===== src/rtl/adma_as_pkg.sv =====
// Shared types and helpers for the DMA AXI-stream transaction scheduler.
package adma_as_pkg;

  typedef enum logic {
    ARB_RR  = 1'b0,
    ARB_WRR = 1'b1
  } arb_mode_e;

  localparam int DEF_CHN_NUM = 4;
  localparam int DEF_ARB_W   = 3;
  localparam int DEF_ADDR_W  = 32;
  localparam int DEF_ID_W    = 5;
  localparam int DEF_LEN_W   = 8;
  localparam int DEF_OST_MAX = 4;
  localparam int AXI_BURST_W = 2;

  // A zero weight in WRR still gets one grant per round so no channel starves.
  function automatic int unsigned load_weight(input int unsigned rate, input arb_mode_e mode);
    if (mode == ARB_RR) return 1;
    return (rate == 0) ? 1 : rate;
  endfunction

endpackage


===== src/rtl/adma_as_atx_wrr_pick.sv =====
// Combinational credit-based WRR/RR pick: no state, zero latency, no backpressure
// of its own (the caller decides whether the pick is actually taken).
module adma_as_atx_wrr_pick
  import adma_as_pkg::*;
#(
  parameter int CHN_NUM = DEF_CHN_NUM,
  parameter int ARB_W   = DEF_ARB_W,
  parameter int CHN_W   = $clog2(CHN_NUM)
) (
  input  logic [CHN_NUM-1:0]       eligible,
  input  logic [CHN_W-1:0]         cur_chn,
  input  logic [ARB_W-1:0]         credit,
  input  logic [CHN_NUM*ARB_W-1:0] rate,
  input  logic                     arb_mode,
  output logic [CHN_W-1:0]         sel,
  output logic                     any_eligible,
  output logic [ARB_W-1:0]         credit_nxt
);

  logic             stay;
  logic             found;
  logic [CHN_W-1:0] idx;
  logic [CHN_W-1:0] scan_sel;
  logic [ARB_W-1:0] rate_sel;
  logic [ARB_W-1:0] weight;

  assign any_eligible = |eligible;
  assign stay         = (credit != '0) && eligible[cur_chn];

  // Scan starts after cur_chn so the current channel is considered last.
  always_comb begin
    found    = 1'b0;
    idx      = cur_chn;
    scan_sel = cur_chn;
    for (int k = 1; k <= CHN_NUM; k++) begin
      idx = CHN_W'((int'(cur_chn) + k) % CHN_NUM);
      if (!found && eligible[idx]) begin
        found    = 1'b1;
        scan_sel = idx;
      end
    end
  end

  assign sel = stay ? cur_chn : scan_sel;

  always_comb begin
    rate_sel = '0;
    for (int i = 0; i < CHN_NUM; i++) begin
      if (sel == CHN_W'(i)) rate_sel = rate[i*ARB_W +: ARB_W];
    end
  end

  assign weight     = ARB_W'(load_weight(32'(rate_sel), arb_mode_e'(arb_mode)));
  assign credit_nxt = stay ? (credit - ARB_W'(1)) : (weight - ARB_W'(1));

endmodule


===== src/rtl/adma_as_atx_sched.sv =====
// Weighted AR/AW transaction scheduler with per-channel outstanding caps.
// 1-cycle bwd->fwd latency, full throughput; stalls accept while fwd output is held.
module adma_as_atx_sched
  import adma_as_pkg::*;
#(
  parameter int DMA_CHN_NUM   = DEF_CHN_NUM,
  parameter int DMA_CHN_ARB_W = DEF_ARB_W,
  parameter int SRC_ADDR_W    = DEF_ADDR_W,
  parameter int DST_ADDR_W    = DEF_ADDR_W,
  parameter int MST_ID_W      = DEF_ID_W,
  parameter int ATX_LEN_W     = DEF_LEN_W,
  parameter int OST_MAX       = DEF_OST_MAX,
  parameter int DMA_CHN_NUM_W = $clog2(DMA_CHN_NUM),
  parameter int OST_W         = $clog2(OST_MAX + 1)
) (
  input  logic                                   clk,
  input  logic                                   rst_n,
  input  logic [MST_ID_W-1:0]                    bwd_arid    [0:DMA_CHN_NUM-1],
  input  logic [SRC_ADDR_W-1:0]                  bwd_araddr  [0:DMA_CHN_NUM-1],
  input  logic [ATX_LEN_W-1:0]                   bwd_arlen   [0:DMA_CHN_NUM-1],
  input  logic [AXI_BURST_W-1:0]                 bwd_arburst [0:DMA_CHN_NUM-1],
  input  logic [MST_ID_W-1:0]                    bwd_awid    [0:DMA_CHN_NUM-1],
  input  logic [DST_ADDR_W-1:0]                  bwd_awaddr  [0:DMA_CHN_NUM-1],
  input  logic [ATX_LEN_W-1:0]                   bwd_awlen   [0:DMA_CHN_NUM-1],
  input  logic [AXI_BURST_W-1:0]                 bwd_awburst [0:DMA_CHN_NUM-1],
  input  logic [DMA_CHN_NUM-1:0]                 bwd_atx_vld,
  output logic [DMA_CHN_NUM-1:0]                 bwd_atx_rdy,
  input  logic [DMA_CHN_NUM*DMA_CHN_ARB_W-1:0]   chn_arb_rate,
  input  logic                                   arb_mode,
  input  logic                                   atx_done_vld,
  input  logic [DMA_CHN_NUM_W-1:0]               atx_done_chn_id,
  output logic [DMA_CHN_NUM_W-1:0]               fwd_atx_chn_id,
  output logic [MST_ID_W-1:0]                    fwd_arid,
  output logic [SRC_ADDR_W-1:0]                  fwd_araddr,
  output logic [ATX_LEN_W-1:0]                   fwd_arlen,
  output logic [AXI_BURST_W-1:0]                 fwd_arburst,
  output logic [MST_ID_W-1:0]                    fwd_awid,
  output logic [DST_ADDR_W-1:0]                  fwd_awaddr,
  output logic [ATX_LEN_W-1:0]                   fwd_awlen,
  output logic [AXI_BURST_W-1:0]                 fwd_awburst,
  output logic                                   fwd_atx_vld,
  input  logic                                   fwd_atx_rdy,
  output logic [DMA_CHN_NUM*OST_W-1:0]           chn_ost_cnt
);

  logic [DMA_CHN_NUM_W-1:0] cur_chn;
  logic [DMA_CHN_NUM_W-1:0] sel;
  logic [DMA_CHN_ARB_W-1:0] credit;
  logic [DMA_CHN_ARB_W-1:0] credit_nxt;
  logic [OST_W-1:0]         ost_cnt [DMA_CHN_NUM];
  logic [DMA_CHN_NUM-1:0]   eligible;
  logic [DMA_CHN_NUM-1:0]   ost_dec;
  logic                     any_eligible;
  logic                     load_en;
  logic                     accept;

  logic [MST_ID_W-1:0]      sel_arid,    sel_awid;
  logic [SRC_ADDR_W-1:0]    sel_araddr;
  logic [DST_ADDR_W-1:0]    sel_awaddr;
  logic [ATX_LEN_W-1:0]     sel_arlen,   sel_awlen;
  logic [AXI_BURST_W-1:0]   sel_arburst, sel_awburst;

  always_comb begin
    eligible = '0;
    ost_dec  = '0;
    for (int i = 0; i < DMA_CHN_NUM; i++) begin
      eligible[i] = bwd_atx_vld[i] && (ost_cnt[i] < OST_W'(OST_MAX));
      ost_dec[i]  = atx_done_vld && (atx_done_chn_id == DMA_CHN_NUM_W'(i)) && (ost_cnt[i] != '0);
    end
  end

  adma_as_atx_wrr_pick #(
    .CHN_NUM (DMA_CHN_NUM),
    .ARB_W   (DMA_CHN_ARB_W),
    .CHN_W   (DMA_CHN_NUM_W)
  ) u_pick (
    .eligible     (eligible),
    .cur_chn      (cur_chn),
    .credit       (credit),
    .rate         (chn_arb_rate),
    .arb_mode     (arb_mode),
    .sel          (sel),
    .any_eligible (any_eligible),
    .credit_nxt   (credit_nxt)
  );

  assign load_en = ~fwd_atx_vld | fwd_atx_rdy;
  assign accept  = load_en & any_eligible;

  always_comb begin
    bwd_atx_rdy = '0;
    sel_arid    = '0;
    sel_araddr  = '0;
    sel_arlen   = '0;
    sel_arburst = '0;
    sel_awid    = '0;
    sel_awaddr  = '0;
    sel_awlen   = '0;
    sel_awburst = '0;
    for (int i = 0; i < DMA_CHN_NUM; i++) begin
      if (sel == DMA_CHN_NUM_W'(i)) begin
        bwd_atx_rdy[i] = accept;
        sel_arid       = bwd_arid[i];
        sel_araddr     = bwd_araddr[i];
        sel_arlen      = bwd_arlen[i];
        sel_arburst    = bwd_arburst[i];
        sel_awid       = bwd_awid[i];
        sel_awaddr     = bwd_awaddr[i];
        sel_awlen      = bwd_awlen[i];
        sel_awburst    = bwd_awburst[i];
      end
    end
  end

  always_ff @(posedge clk or negedge rst_n) begin
    if (!rst_n) begin
      cur_chn <= '0;
      credit  <= '0;
    end else if (accept) begin
      cur_chn <= sel;
      credit  <= credit_nxt;
    end
  end

  always_ff @(posedge clk or negedge rst_n) begin
    if (!rst_n) begin
      fwd_atx_vld    <= 1'b0;
      fwd_atx_chn_id <= '0;
      fwd_arid       <= '0;
      fwd_araddr     <= '0;
      fwd_arlen      <= '0;
      fwd_arburst    <= '0;
      fwd_awid       <= '0;
      fwd_awaddr     <= '0;
      fwd_awlen      <= '0;
      fwd_awburst    <= '0;
    end else if (accept) begin
      fwd_atx_vld    <= 1'b1;
      fwd_atx_chn_id <= sel;
      fwd_arid       <= sel_arid;
      fwd_araddr     <= sel_araddr;
      fwd_arlen      <= sel_arlen;
      fwd_arburst    <= sel_arburst;
      fwd_awid       <= sel_awid;
      fwd_awaddr     <= sel_awaddr;
      fwd_awlen      <= sel_awlen;
      fwd_awburst    <= sel_awburst;
    end else if (fwd_atx_rdy) begin
      fwd_atx_vld    <= 1'b0;
    end
  end

  // A done for an idle channel is dropped; accept plus done cancel out.
  always_ff @(posedge clk or negedge rst_n) begin
    if (!rst_n) begin
      for (int i = 0; i < DMA_CHN_NUM; i++) ost_cnt[i] <= '0;
    end else begin
      for (int i = 0; i < DMA_CHN_NUM; i++) begin
        if (bwd_atx_rdy[i] && !ost_dec[i])      ost_cnt[i] <= ost_cnt[i] + OST_W'(1);
        else if (ost_dec[i] && !bwd_atx_rdy[i]) ost_cnt[i] <= ost_cnt[i] - OST_W'(1);
      end
    end
  end

  always_comb begin
    chn_ost_cnt = '0;
    for (int i = 0; i < DMA_CHN_NUM; i++) chn_ost_cnt[i*OST_W +: OST_W] = ost_cnt[i];
  end

endmodule


===== config.mk =====
export PLATFORM = ihp-sg13g2
export DESIGN_NAME = adma_as_atx_sched
export DESIGN_NICKNAME = d
export VERILOG_FILES = /design/src/rtl/adma_as_pkg.sv /design/src/rtl/adma_as_atx_wrr_pick.sv /design/src/rtl/adma_as_atx_sched.sv
export SDC_FILE = /design/constraint.sdc
export NUM_CORES = 1
export LEC_CHECK = 0
export ABC_CLOCK_PERIOD_IN_PS = 2700
export BUFFER_PORTS_ARGS = -buffer_cell sg13g2_buf_4
export CAP_MARGIN = 20
export CORE_MARGIN = 22
export CORE_UTILIZATION = 49
export CTS_CLUSTER_SIZE = 5
export DETAILED_ROUTE_END_ITERATION = 10
export HOLD_SLACK_MARGIN = 0.12
export PLACE_DENSITY = 0.89
export SETUP_SLACK_MARGIN = 0.02
export SLEW_MARGIN = 20
export SYNTH_ARGS = -nofsm -noshare
export SYNTH_HDL_FRONTEND = slang
export SYNTH_SLANG_ARGS = --single-unit

===== constraint.sdc =====
create_clock -name clk -period 2.7 [get_ports clk]
set_clock_uncertainty 0.1 [all_clocks]
set_input_delay 0 -clock clk [delete_from_list [all_inputs] [get_ports clk]]
set_output_delay 0 -clock clk [all_outputs]
set_load 0.05 [all_outputs]

==> key figures, run 1 <==
Place
  – DP Wirelength: about 43 mm
  – Dpl cell area: 20470 um^2
  – Port Buffers: 511
  – Setup slack after placement: 0.4590 ns
  – RD Place Congestion: 0.6617

Run status
  – Status: did not finish
  – Last stage reached: clock tree synthesis
  – Err: [ERROR DPL-0033] detailed placement checks failed during check placement.

Floorplanning
  – Rows: 42
  – Initial Util: 0.5007
  – Io pins: between 500 and 600
  – Die H: 206.0 um
  – Die width: 206.0 um

Logic synthesis
  – Post-synth top flop: dfrbpq_1
  – Post-synth cell types: 31
  – Mean post-synth cell area: 25.72 um^2
  – #FFs+latches synth: 112
  – Yosys warnings: 1
  – Sequential area share after synthesis: 0.4267
  – Syn Inst Count: 500
  – Syn_nets: 899
  – Synth Cell Area: 12860 um^2

Clock network
  – Post-cts resize count: 0
  – # hold bufs at CTS: 210
  – Root buffer cell: buf_8
  – Setup bufs post-CTS: 0
  – Max Buffers Root-to-Sink: 2
  – H-tree Lvls: 4
  – Cts bufs inserted: 17
  – Clock sink count: 112
## synth_stat cells (10+ instances only)
cell type    n  area [um^2]
dfrbpq_1   112         5487
mux2_1     101         1833
mux4_1      97         3696
buf_1       20        145.2
buf_2       17        154.2
nor2_1      15        108.9
inv_1       14        76.20
o21ai_1     14        127.0
nor3_1      13        117.9
xnor2_1     12        174.2
a21oi_1     11        99.79
nand2b_1    11        99.79
nand2_1     10        72.58
## through the flow
| stage | util | hold slack (ns) | std cells |
|---|---|---|---|
| floorplan | - | -0.002992 | 500 |
| global placement | 0.7970 | 0.1621 | 1046 |
| detailed placement | 0.7970 | 0.1688 | 1046 |
## cell families after synthesis
family,Yosys count,synth area share
flops,112,0.4267
compound gates,39,0.03216
mux,198,0.4299
buf+inv,59,0.03965
xor+xnor,12,0.01355
simple gates,80,0.05799
==> inputs of run 2 (changes only) <==
Settings changed: CORE_UTILIZATION 49 to 40, CTS_CLUSTER_SIZE 5 to default, HOLD_SLACK_MARGIN 0.12 to default, PLACE_DENSITY 0.89 to default, PLACE_DENSITY_LB_ADDON from default to 0.15, SETUP_SLACK_MARGIN 0.02 to default.
==> run 2 against run 1 <==
  * The flow now finishes, with violations (max-fanout violations)
  * Area after synthesis unchanged
  * Synthesized cell count unchanged
==> key figures, run 2 <==
Route
  – Avg WL per Cell: 42.84 um
  – Vias: between 7000 and 8000
  – Initial DRC Count: roughly 410
  – DRC viols: 0
  – Wl on Metal2: ~30 mm
  – Via density: roughly 6.2
  – Metal3 routed WL: 22.90 mm
  – Routed Antenna Nets: 0
  – Total wire length: 54.15 mm
  – WL Metal4: ~1.6 mm
  – First-pass detailed-route iteration total: 5

Timing
  – Tcrit/Tclk final: 0.9397
  – Final slew viol count: 0
  – Setup-failing EPs final: 0
  – Setup total negative slack: 0 ns
  – Max Clk Rate: 394.1 MHz
  – Final Hold Vio Count: 0
  – Relative slew slack: 0.8341
  – Max-fanout violation count: 1
  – RSZ-0062 raised after global routing: false
  – Fin crit period: 2.537 ns
  – Worst-Margin Slew: 0.4160 ns

Clock network
  – Max Buffers Root-to-Sink: 2
  – Reg clk slew, reported paths: 0.03 ns
  – Clock sink count: approximately 110
  – H-tree Lvls: 4
  – Worst skew pair latency: 0.30 ns
  – CTS tree: built
  – Root buffer cell: buf_8
  – Cts bufs inserted: 17

Hold path
  – Worst hold path cell count: 6
  – Worst hold-check path type: in2reg

Place
  – RD Place Congestion: 0.6542
  – Dpl cell area: around 20000 um^2
  – Port Buffers: 511
  – DP Wirelength: 42.05 mm

Logic synthesis
  – #FFs+latches synth: ~110
  – Post-synth cell types: 31
  – Most common cell in the netlist: dfrbpq_1
  – Synth top area cells: dfrbpq_1, mux4_1, mux2_1, xnor2_1, buf_2
  – Sequential area share after synthesis: 0.4267
  – Post-synth top area share: 0.4267
  – Syn Inst Count: 500
  – Post-synth top flop: dfrbpq_1
  – Syn_nets: ~900
  – Yosys warnings: 1
  – Mean post-synth cell area: 25.72 um^2
  – List of most frequent post-synthesis cells: dfrbpq_1, mux2_1, mux4_1
  – Synth Cell Area: 12860 um^2
  – Largest area contributor in the netlist: dfrbpq_1

Cells and area
  – Commonest non-fill, non-tap cell in the layout: buf_4
  – NumNets Final: 1665
  – Share of cells above drive strength 1: 0.4407
  – Most frequent cells in the layout: buf_4, dlygate4sd3_1, dfrbpq_1
  – Antenna Cells: 0
  – # fillers: 1098
  – Fin area: 24540 um^2
  – Area delta synth->final: 90.87%

Worst setup path
  – R2R cell count: 10
  – Crit path max fanout: 8
  – CP Data Arrival Time: approximately 2.6 ns
  – Worst setup SP type: register
  – Worst setup EP type: register
  – Setup CP Type: reg2reg
  – Worst EP required: 2.79 ns

Global route
  – First-pass GRT wire length: 75.56 mm
  – Vias in the first global route: just over 8000
  – GR Util All Layers: 0.1407
  – Gr ovfl total: 0
  – Largest net degree at the start of global routing: 17
  – Initial antenna violation count: 0

Floorplanning
  – Die area: 49860 um^2
  – Area of the core: about 32000 um^2
  – Die width: ~220 um
  – Io pins: 512
  – Initial Util: 0.4043
  – # Taps: 0
  – Rows: 47
  – Die H: 223.3 um

Job
  – Max-cap viol count: 0

Power
  – PwrDens: 646.9 nW/um^2
  – Peak VDD IR: approximately 14 mV
  – Static Leak: between 700 and 800 nW

Run status
  – Violated checks: max-fanout violations
  – Status: complete, but fails checks
==> run 2: cell counts after synthesis <==
No cell type changed its count.
==> run 2: what timing repair did <==
item                       in CTS  in global routing
setup endpoints to repair       0                 72
gates resized for setup         0                  7
setup buffers                   0                  6
hold endpoints to repair      116                  0
hold buffers                  201                  0
==> run 2: area by class of cell <==
type	instances	area, um^2	share of cell area
repair buffers	792	11370	0.4632
multi-input cells	329	6862	0.2796
flip-flops and latches	112	5487	0.2236
clock buffers	17	749.3	0.03053
inverters	14	76.20	0.003105
==> run 2: worst max-delay path, stage by stage, from the launching register on <==
cell	delay [ns]
dfrbpq_1	0.21
nor2b_2	0.16
mux4_1	0.27
nand2_2	0.13
and3_1	0.16
nor2_1	0.14
buf_2	0.17
buf_1	0.26
mux4_1	0.30
dlygate4sd3_1	0.40
mux2_1	0.11
==> run 2: logic make-up after synthesis <==
logic type	synth area share
buf+inv	0.03965
compound gates	0.03216
xor+xnor	0.01355
mux	0.4299
simple gates	0.05799
flops	0.4267
==> run 2: layer usage <==
metal | up-vias | track usage | part of all wire
Metal5 | - | 0 | 0
Metal4 | 0 | 0.002806 | 0.029
Metal3 | 241 | 0.2091 | 0.42
Metal2 | 3878 | 0.3696 | 0.55
Metal1 | 3691 | - | -
==> run 2: path summary, 6_finish.rpt <==
path / from / slack [ns] / endpoint
min: chn_arb_rate[6] / 0.04 / credit[1]
max reg2reg: chn_ost_cnt[11] / 0.16 / fwd_awaddr[29]
min reg2reg: fwd_awburst[0] / 0.22 / fwd_awburst[0]
min in group asynchronous: rst_n / 0.19 / chn_ost_cnt[3]
max: chn_ost_cnt[11] / 0.16 / fwd_awaddr[29]
max in group asynchronous: rst_n / 1.48 / fwd_arlen[0]
==> run 2: power by group <==
part | total (W) | internal [W] | switching (W)
clock network | 0.00137 | 0.000888 | 0.000483
registers | 0.00388 | 0.00349 | 0.000397
logic | 0.0106 | 0.00634 | 0.00428
total | 0.0159 | 0.0107 | 0.00516
==> run 2: per-stage QoR <==
step	std cells	utilization	hold slack, ns	total power, W	setup WS [ns]
after detailed placement	1040	0.6422	0.1305	0.01254	0.4254
after global placement	1040	0.6422	0.1304	0.01247	0.5515
after global routing	1264	0.7716	0.01444	0.01644	0.007257
after floorplan	500	-	-0.002992	0.01014	0.5796
final	1264	0.7716	0.03928	0.01588	0.1629
after CTS	1258	0.7689	0.001144	0.01560	0.05758
Power figures use the tool's default switching activity.
==> inputs of run 3 (changes only) <==
Settings changed: SYNTH_HIERARCHICAL from default to 1.
==> run 3 against run 2 <==
  * Final area grew 1.4%
  * Die area grew 1.4%
  * Largest power group unchanged
  * The flow still finishes with violations (max-fanout violations)
  * Power shrank 13%
  * Via count grew 0.24%
  * Cell count grew 0.63%
  * Sequential cell count is the same
==> key figures, run 3 <==
Cells and area
  – Fin area: 24880 um^2
  – # fillers: 1071
  – Area delta synth->final: 90.26%
  – NumNets Final: 1673
  – Antenna Cells: 0
  – Non-Filler Instances: between 1000 and 1500
  – Most frequent cells in the layout: buf_4, dlygate4sd3_1, dfrbpq_1
  – Commonest non-fill, non-tap cell in the layout: buf_4
  – Share of cells above drive strength 1: 0.4473

Timing
  – Final Hold Vio Count: 0
  – Max-fanout violation count: 1
  – Tcrit/Tclk final: 0.9686
  – Setup-failing EPs final: 0
  – Max Clk Rate: between 300 and 400 MHz
  – Worst-Margin Slew: 0.3602 ns
  – Final slew viol count: 0
  – Relative slew slack: 0.8563
  – Fin crit period: approximately 2.6 ns

Place
  – Port Buffers: 511
  – DP Wirelength: 41.55 mm
  – Dpl cell area: 20530 um^2
  – RD Place Congestion: 0.6993
  – Placed Cells: 1036

Worst setup path
  – Setup CP Type: reg2reg
  – CP Data Arrival Time: 2.70 ns
  – Crit path max fanout: 8
  – Critical path destination: fwd_awlen[7]
  – Setup slack, reg-to-reg: 0.08 ns
  – Worst setup SP type: register
  – Worst EP required: ~2.8 ns
  – Worst setup EP type: register
  – R2R cell count: 13
  – Setup crit start: chn_ost_cnt[11]
  – RR Endpoint: fwd_awlen[7]
  – FF-to-FF Start: chn_ost_cnt[11]

Logic synthesis
  – Synth Cell Area: 13080 um^2
  – Mean post-synth cell area: 26.36 um^2
  – Synth top area cells: dfrbpq_1, mux4_1, mux2_1, buf_4, buf_2
  – List of most frequent post-synthesis cells: dfrbpq_1, mux2_1, mux4_1
  – Post-synth top area share: 0.4196
  – Syn_nets: 895
  – Post-synth cell types: 41
  – Largest area contributor in the netlist: dfrbpq_1
  – Post-synth top flop: dfrbpq_1
  – #FFs+latches synth: 112
  – Syn Inst Count: about 500
  – Sequential area share after synthesis: 0.4196
  – Most common cell in the netlist: dfrbpq_1
  – Yosys warnings: 4

Clock network
  – Cts bufs inserted: 17
  – Worst skew pair latency: 0.31 ns
  – Root buffer cell: buf_8
  – Max Buffers Root-to-Sink: 2
  – Clock sink count: 112
  – H-tree Lvls: 4
  – CTS tree: built
  – Reg clk slew, reported paths: 0.03 ns

Route
  – Initial DRC Count: 534
  – Total wire length: 56.81 mm
  – Avg WL per Cell: 44.66 um
  – Routed Antenna Nets: 0
  – DRC viols: 0
  – First-pass detailed-route iteration total: 5
  – Via density: 6.155
  – Vias: slightly below 8000

Power
  – PwrDens: 555.2 nW/um^2
  – Logic pwr share: 0.629
  – Internal: 0.009326 W
  – Static Leak: 786.9 nW
  – Switching Share: 0.3248
  – Seq pwr share: 0.273
  – Psw: 0.004486 W
  – Clk pwr share: 0.099
  – Peak VDD IR: approximately 7.4 mV

Global route
  – First-pass GRT wire length: 76.29 mm
  – Vias in the first global route: 8334
  – GR Util All Layers: 0.1412
  – Gr ovfl total: 0
  – Initial antenna violation count: 0
  – Largest net degree at the start of global routing: 17

Floorplanning
  – Io pins: 512
  – Initial Util: 0.4078
  – Die width: between 200 and 250 um
  – Die H: roughly 220 um
  – Rows: 47
  – # Taps: 0
  – Area of the core: 32060 um^2
  – Die area: 50540 um^2

Job
  – Max-cap viol count: 0

Run status
  – Violated checks: max-fanout violations
  – Status: complete, but fails checks

Hold path
  – Worst hold-check path type: in2reg
-- run 3: changes by cell type after synthesis, moves of 6 or more --
cell / change
nor2b_1: +6
mux2_1: +7
nand2b_1: -6
a221oi_1: -7
xnor2_1: -7
buf_4: +12
buf_1: -12
nor3_1: -7
-- run 3: per-stage QoR --
step | total power (W) | setup TNS (ns) | hold slack, ns | util | worst slack, ns
6_report | 0.01381 | 0 | 0.008946 | 0.7759 | 0.08486
5_1_grt | 0.01424 | -0.01656 | 0.001345 | 0.7759 | -0.01656
4_1_cts | 0.01353 | 0 | -0.05190 | 0.7711 | 0.008270
3_5_place_dp | 0.01103 | 0 | 0.1171 | 0.6403 | 0.3579
3_3_place_gp | 0.01099 | 0 | 0.1097 | 0.6403 | 0.4318
2_1_floorplan | 0.008919 | 0 | -0.002992 | - | 0.3534
-- run 3: layout make-up --
cell class                      count  area, um^2  share of cell area
Multi-Input combinational cell    319        6869              0.2761
Clock buffer                       17       749.3             0.03012
Inverter                           19       119.8            0.004813
Timing Repair Buffer              805       11650              0.4684
Sequential cell                   112        5487              0.2205
-- run 3: power groups by stage --
stage          Combinational, W  Sequential [W]  Clock, W
4_1_cts                 0.00843         0.00374   0.00137
2_1_floorplan           0.00401         0.00491         0
6_report                0.00868         0.00377   0.00136
5_1_grt                 0.00898         0.00382   0.00144
3_3_place_gp            0.00725         0.00374         0
3_5_place_dp            0.00729         0.00374         0
-- run 3: worst max-delay path, stage by stage, from the launching register on --
cell and delay, ns:
dfrbpq_1 0.24, nor2b_1 0.10, buf_1 0.16, nor2b_1 0.15, a22oi_1 0.08, and3_1 0.11, or2_2 0.17, inv_4 0.07
buf_2 0.20, buf_4 0.22, buf_2 0.18, mux4_1 0.20, dlygate4sd3_1 0.41, mux2_1 0.11
-- run 3: worst min-delay path by stage --
stage	startpoint	end	slack, ns	cells past startpoint
final	bwd_awaddr[62]	fwd_awaddr[30]	0.009	3
after global routing	bwd_awaddr[50]	fwd_awaddr[18]	0.001	3
after CTS	bwd_araddr[62]	fwd_araddr[30]	-0.05	3
after detailed placement	rst_n	fwd_awlen[3]	0.12	1
after global placement	rst_n	fwd_awlen[3]	0.11	1
after floorplan	rst_n	chn_ost_cnt[0]	-0.003	0
-- run 3: routing by layer --
metal   vias up  wire length [um]  global-route usage
Metal5        -                69                   0
Metal4        8              1945            0.003384
Metal3      242             27070              0.2416
Metal2     3884             27720              0.3288
Metal1     3695                 -                   -
-- run 3: timing repair --
item	in CTS	in global routing
endpoints found under the setup margin	0	72
gates resized for setup	0	10
hold endpoints to repair	108	7
setup buffers	0	1
hold buffers	211	7
-- run 3: logic make-up (layout without fill, tap and decap cells) --
family / Yosys count / in the layout / synth area share
simple gates: 78 / 78 / 0.06078
compound gates: 30 / 30 / 0.02302
buf+inv: 65 / 841 / 0.05564
xor+xnor: 5 / 5 / 0.005550
flops: 112 / 112 / 0.4196
mux: 206 / 206 / 0.4354
==> inputs of run 4 (changes only) <==
Settings changed: BUFFER_PORTS_ARGS -buffer_cell sg13g2_buf_4 to default, DONT_BUFFER_PORTS from default to 1.
==> run 4 against run 3 <==
  * The run ends with negative hold slack, max-fanout violations unresolved
  * Highest routed layer unchanged
  * Global-route usage decreased by 4.1 points
  * Cell count is 39% lower
  * Fmax up 0.75%
  * Critical endpoint is now fwd_araddr[22]
  * Critical path depth is 2 lower
  * Sequential cell count stayed put
  * Die area is the same
  * Non-clock buffer count shrank 497
==> key figures, run 4 (synthesis gave the netlist of run 3 again) <==
Hold path
  – Hold_sp: bwd_arburst[2]
  – Worst hold endpoint: fwd_arburst[0]
  – Worst hold-check path type: in2reg
  – Worst hold path cell count: 2

Route
  – Initial DRC Count: about 350
  – Vias: ~5900
  – Routed Antenna Nets: 0
  – Via density: around 7.6
  – First-pass detailed-route iteration total: 4
  – Total wire length: 44.65 mm
  – DRC viols: 0
  – Avg WL per Cell: 57.61 um

Floorplanning
  – Die H: 224.8 um
  – Initial Util: 0.4078
  – Rows: 47
  – Die width: between 200 and 250 um
  – Area of the core: around 32000 um^2
  – # Taps: 0
  – Die area: 50540 um^2
  – Io pins: 512

Worst setup path
  – Setup CP Type: reg2reg
  – Max incr delay on CP: 0.41 ns
  – FF-to-FF Start: fwd_atx_chn_id[0]
  – R2R cell count: 11
  – CP max stage cell: dlygate4sd3_1
  – Worst setup EP type: register
  – Crit path max fanout: 8
  – Most common cell type on the critical path: buf_1
  – Crit path cell chain: buf_1 -> mux2_1 -> a22oi_1 -> and3_1 -> or2_2 -> inv_4 -> buf_1 -> buf_1 -> mux4_1 -> dlygate4sd3_1 -> mux2_1
  – Worst EP required: ~2.8 ns
  – Setup slack, reg-to-reg: approximately 0.10 ns
  – Worst setup SP type: register
  – RR Endpoint: fwd_araddr[22]
  – CP Data Arrival Time: approximately 2.7 ns

Global route
  – Gr ovfl total: 0
  – First-pass GRT wire length: around 54 mm
  – Vias in the first global route: 5531
  – Initial antenna violation count: 0
  – Largest net degree at the start of global routing: 113
  – GR Util All Layers: 0.1003

Place
  – Setup slack after placement: 0.2485 ns
  – RD Place Congestion: approximately 0.75
  – DP Wirelength: 31.60 mm
  – Port Buffers: 0

Timing
  – Setup WS post-layout: between 0.1 and 0.15 ns
  – Max-fanout violation count: 2
  – Tcrit/Tclk final: 0.9613
  – Final Hold Vio Count: 38
  – Hold WS: -0.1055 ns
  – Fin crit period: 2.596 ns
  – Setup-failing EPs final: 0
  – Relative slew slack: 0.8425
  – Worst-Margin Slew: 0.3949 ns
  – Max Clk Rate: 385.3 MHz
  – Final slew viol count: 0

Clock network
  – CTS tree: built
  – Setup bufs post-CTS: 0
  – Cts bufs inserted: 17
  – Reg clk slew, reported paths: 0.03 ns
  – Worst skew pair latency: 0.30 ns
  – Clock sink count: 112
  – H-tree Lvls: 4
  – Max Buffers Root-to-Sink: 2
  – Root buffer cell: buf_8

Cells and area
  – Area delta synth->final: 35.92%
  – NumNets Final: 1176
  – Antenna Cells: 0
  – Share of cells above drive strength 1: 0.07484
  – Commonest non-fill, non-tap cell in the layout: dlygate4sd3_1
  – # fillers: 1501
  – Most frequent cells in the layout: dlygate4sd3_1, dfrbpq_1, mux2_1

Power
  – PwrDens: 687.1 nW/um^2
  – Overall power: between 0.01 and 0.015 W
  – Peak VDD IR: 5.916 mV
  – Static Leak: 1091 nW

Run status
  – Status: complete, but fails checks
  – Violated checks: negative hold slack, max-fanout violations

Job
  – Max-cap viol count: 0
## run 4: worst max-delay path by stage
stage	cells after the start	slack (ns)	end	startpoint
6_report	11	0.10	fwd_araddr[22]	fwd_atx_chn_id[0]
3_5_place_dp	11	0.25	chn_ost_cnt[2]	fwd_atx_chn_id[0]
2_1_floorplan	12	0.35	chn_ost_cnt[4]	chn_ost_cnt[11]
3_3_place_gp	11	0.29	chn_ost_cnt[2]	fwd_atx_chn_id[0]
5_1_grt	11	-0.03	fwd_araddr[14]	fwd_atx_chn_id[0]
4_1_cts	11	0.008	fwd_arburst[1]	chn_ost_cnt[11]
## run 4: layout make-up
class	instances	area, um^2	share of cell area
multi-input cells	319	6862	0.3861
inverters	19	119.8	0.006737
clock buffers	17	749.3	0.04216
repair buffers	308	4554	0.2562
flip-flops and latches	112	5489	0.3088
## run 4: layer usage
metal   routed length (um)  share of wire  GRT usage  vias to the layer above
Metal1                   -              -          -                     2698
Metal2               21590           0.48     0.2225                     2989
Metal3               21790           0.49     0.1815                      193
Metal4                1235          0.028   0.001041                        4
Metal5                  36        0.00081          0                        -
## run 4: worst max-delay path: cells and delay by family, from the launching register on
family                 cells  cell delay, ns
AND/OR/NAND/NOR            2            0.26
multiplexers               3            0.50
flip-flops                 1            0.28
buffers and inverters      5            1.26
AO/OA/AOI/OAI              1            0.07
## run 4: power by group
group / switching, W / internal [W] / total (W)
Combinational: 0.00184 / 0.00383 / 0.00566
Clock: 0.000480 / 0.000887 / 0.00137
Sequential: 0.00179 / 0.00339 / 0.00518
## run 4: per-stage QoR
step,cells,TNS [ns],cell area [um^2],util
floorplan,496,0,13080,-
global placement,519,0,13090,0.4082
detailed placement,519,0,13090,0.4082
CTS,645,0,15620,0.4871
global route,775,-0.1534,17770,0.5543
finish,775,0,17770,0.5543
## run 4: what timing repair did
action | CTS | global route
gates resized for setup | 0 | 2
hold buffers | 109 | 130
endpoints found under the hold margin | 222 | 182
setup endpoints to repair | 0 | 31
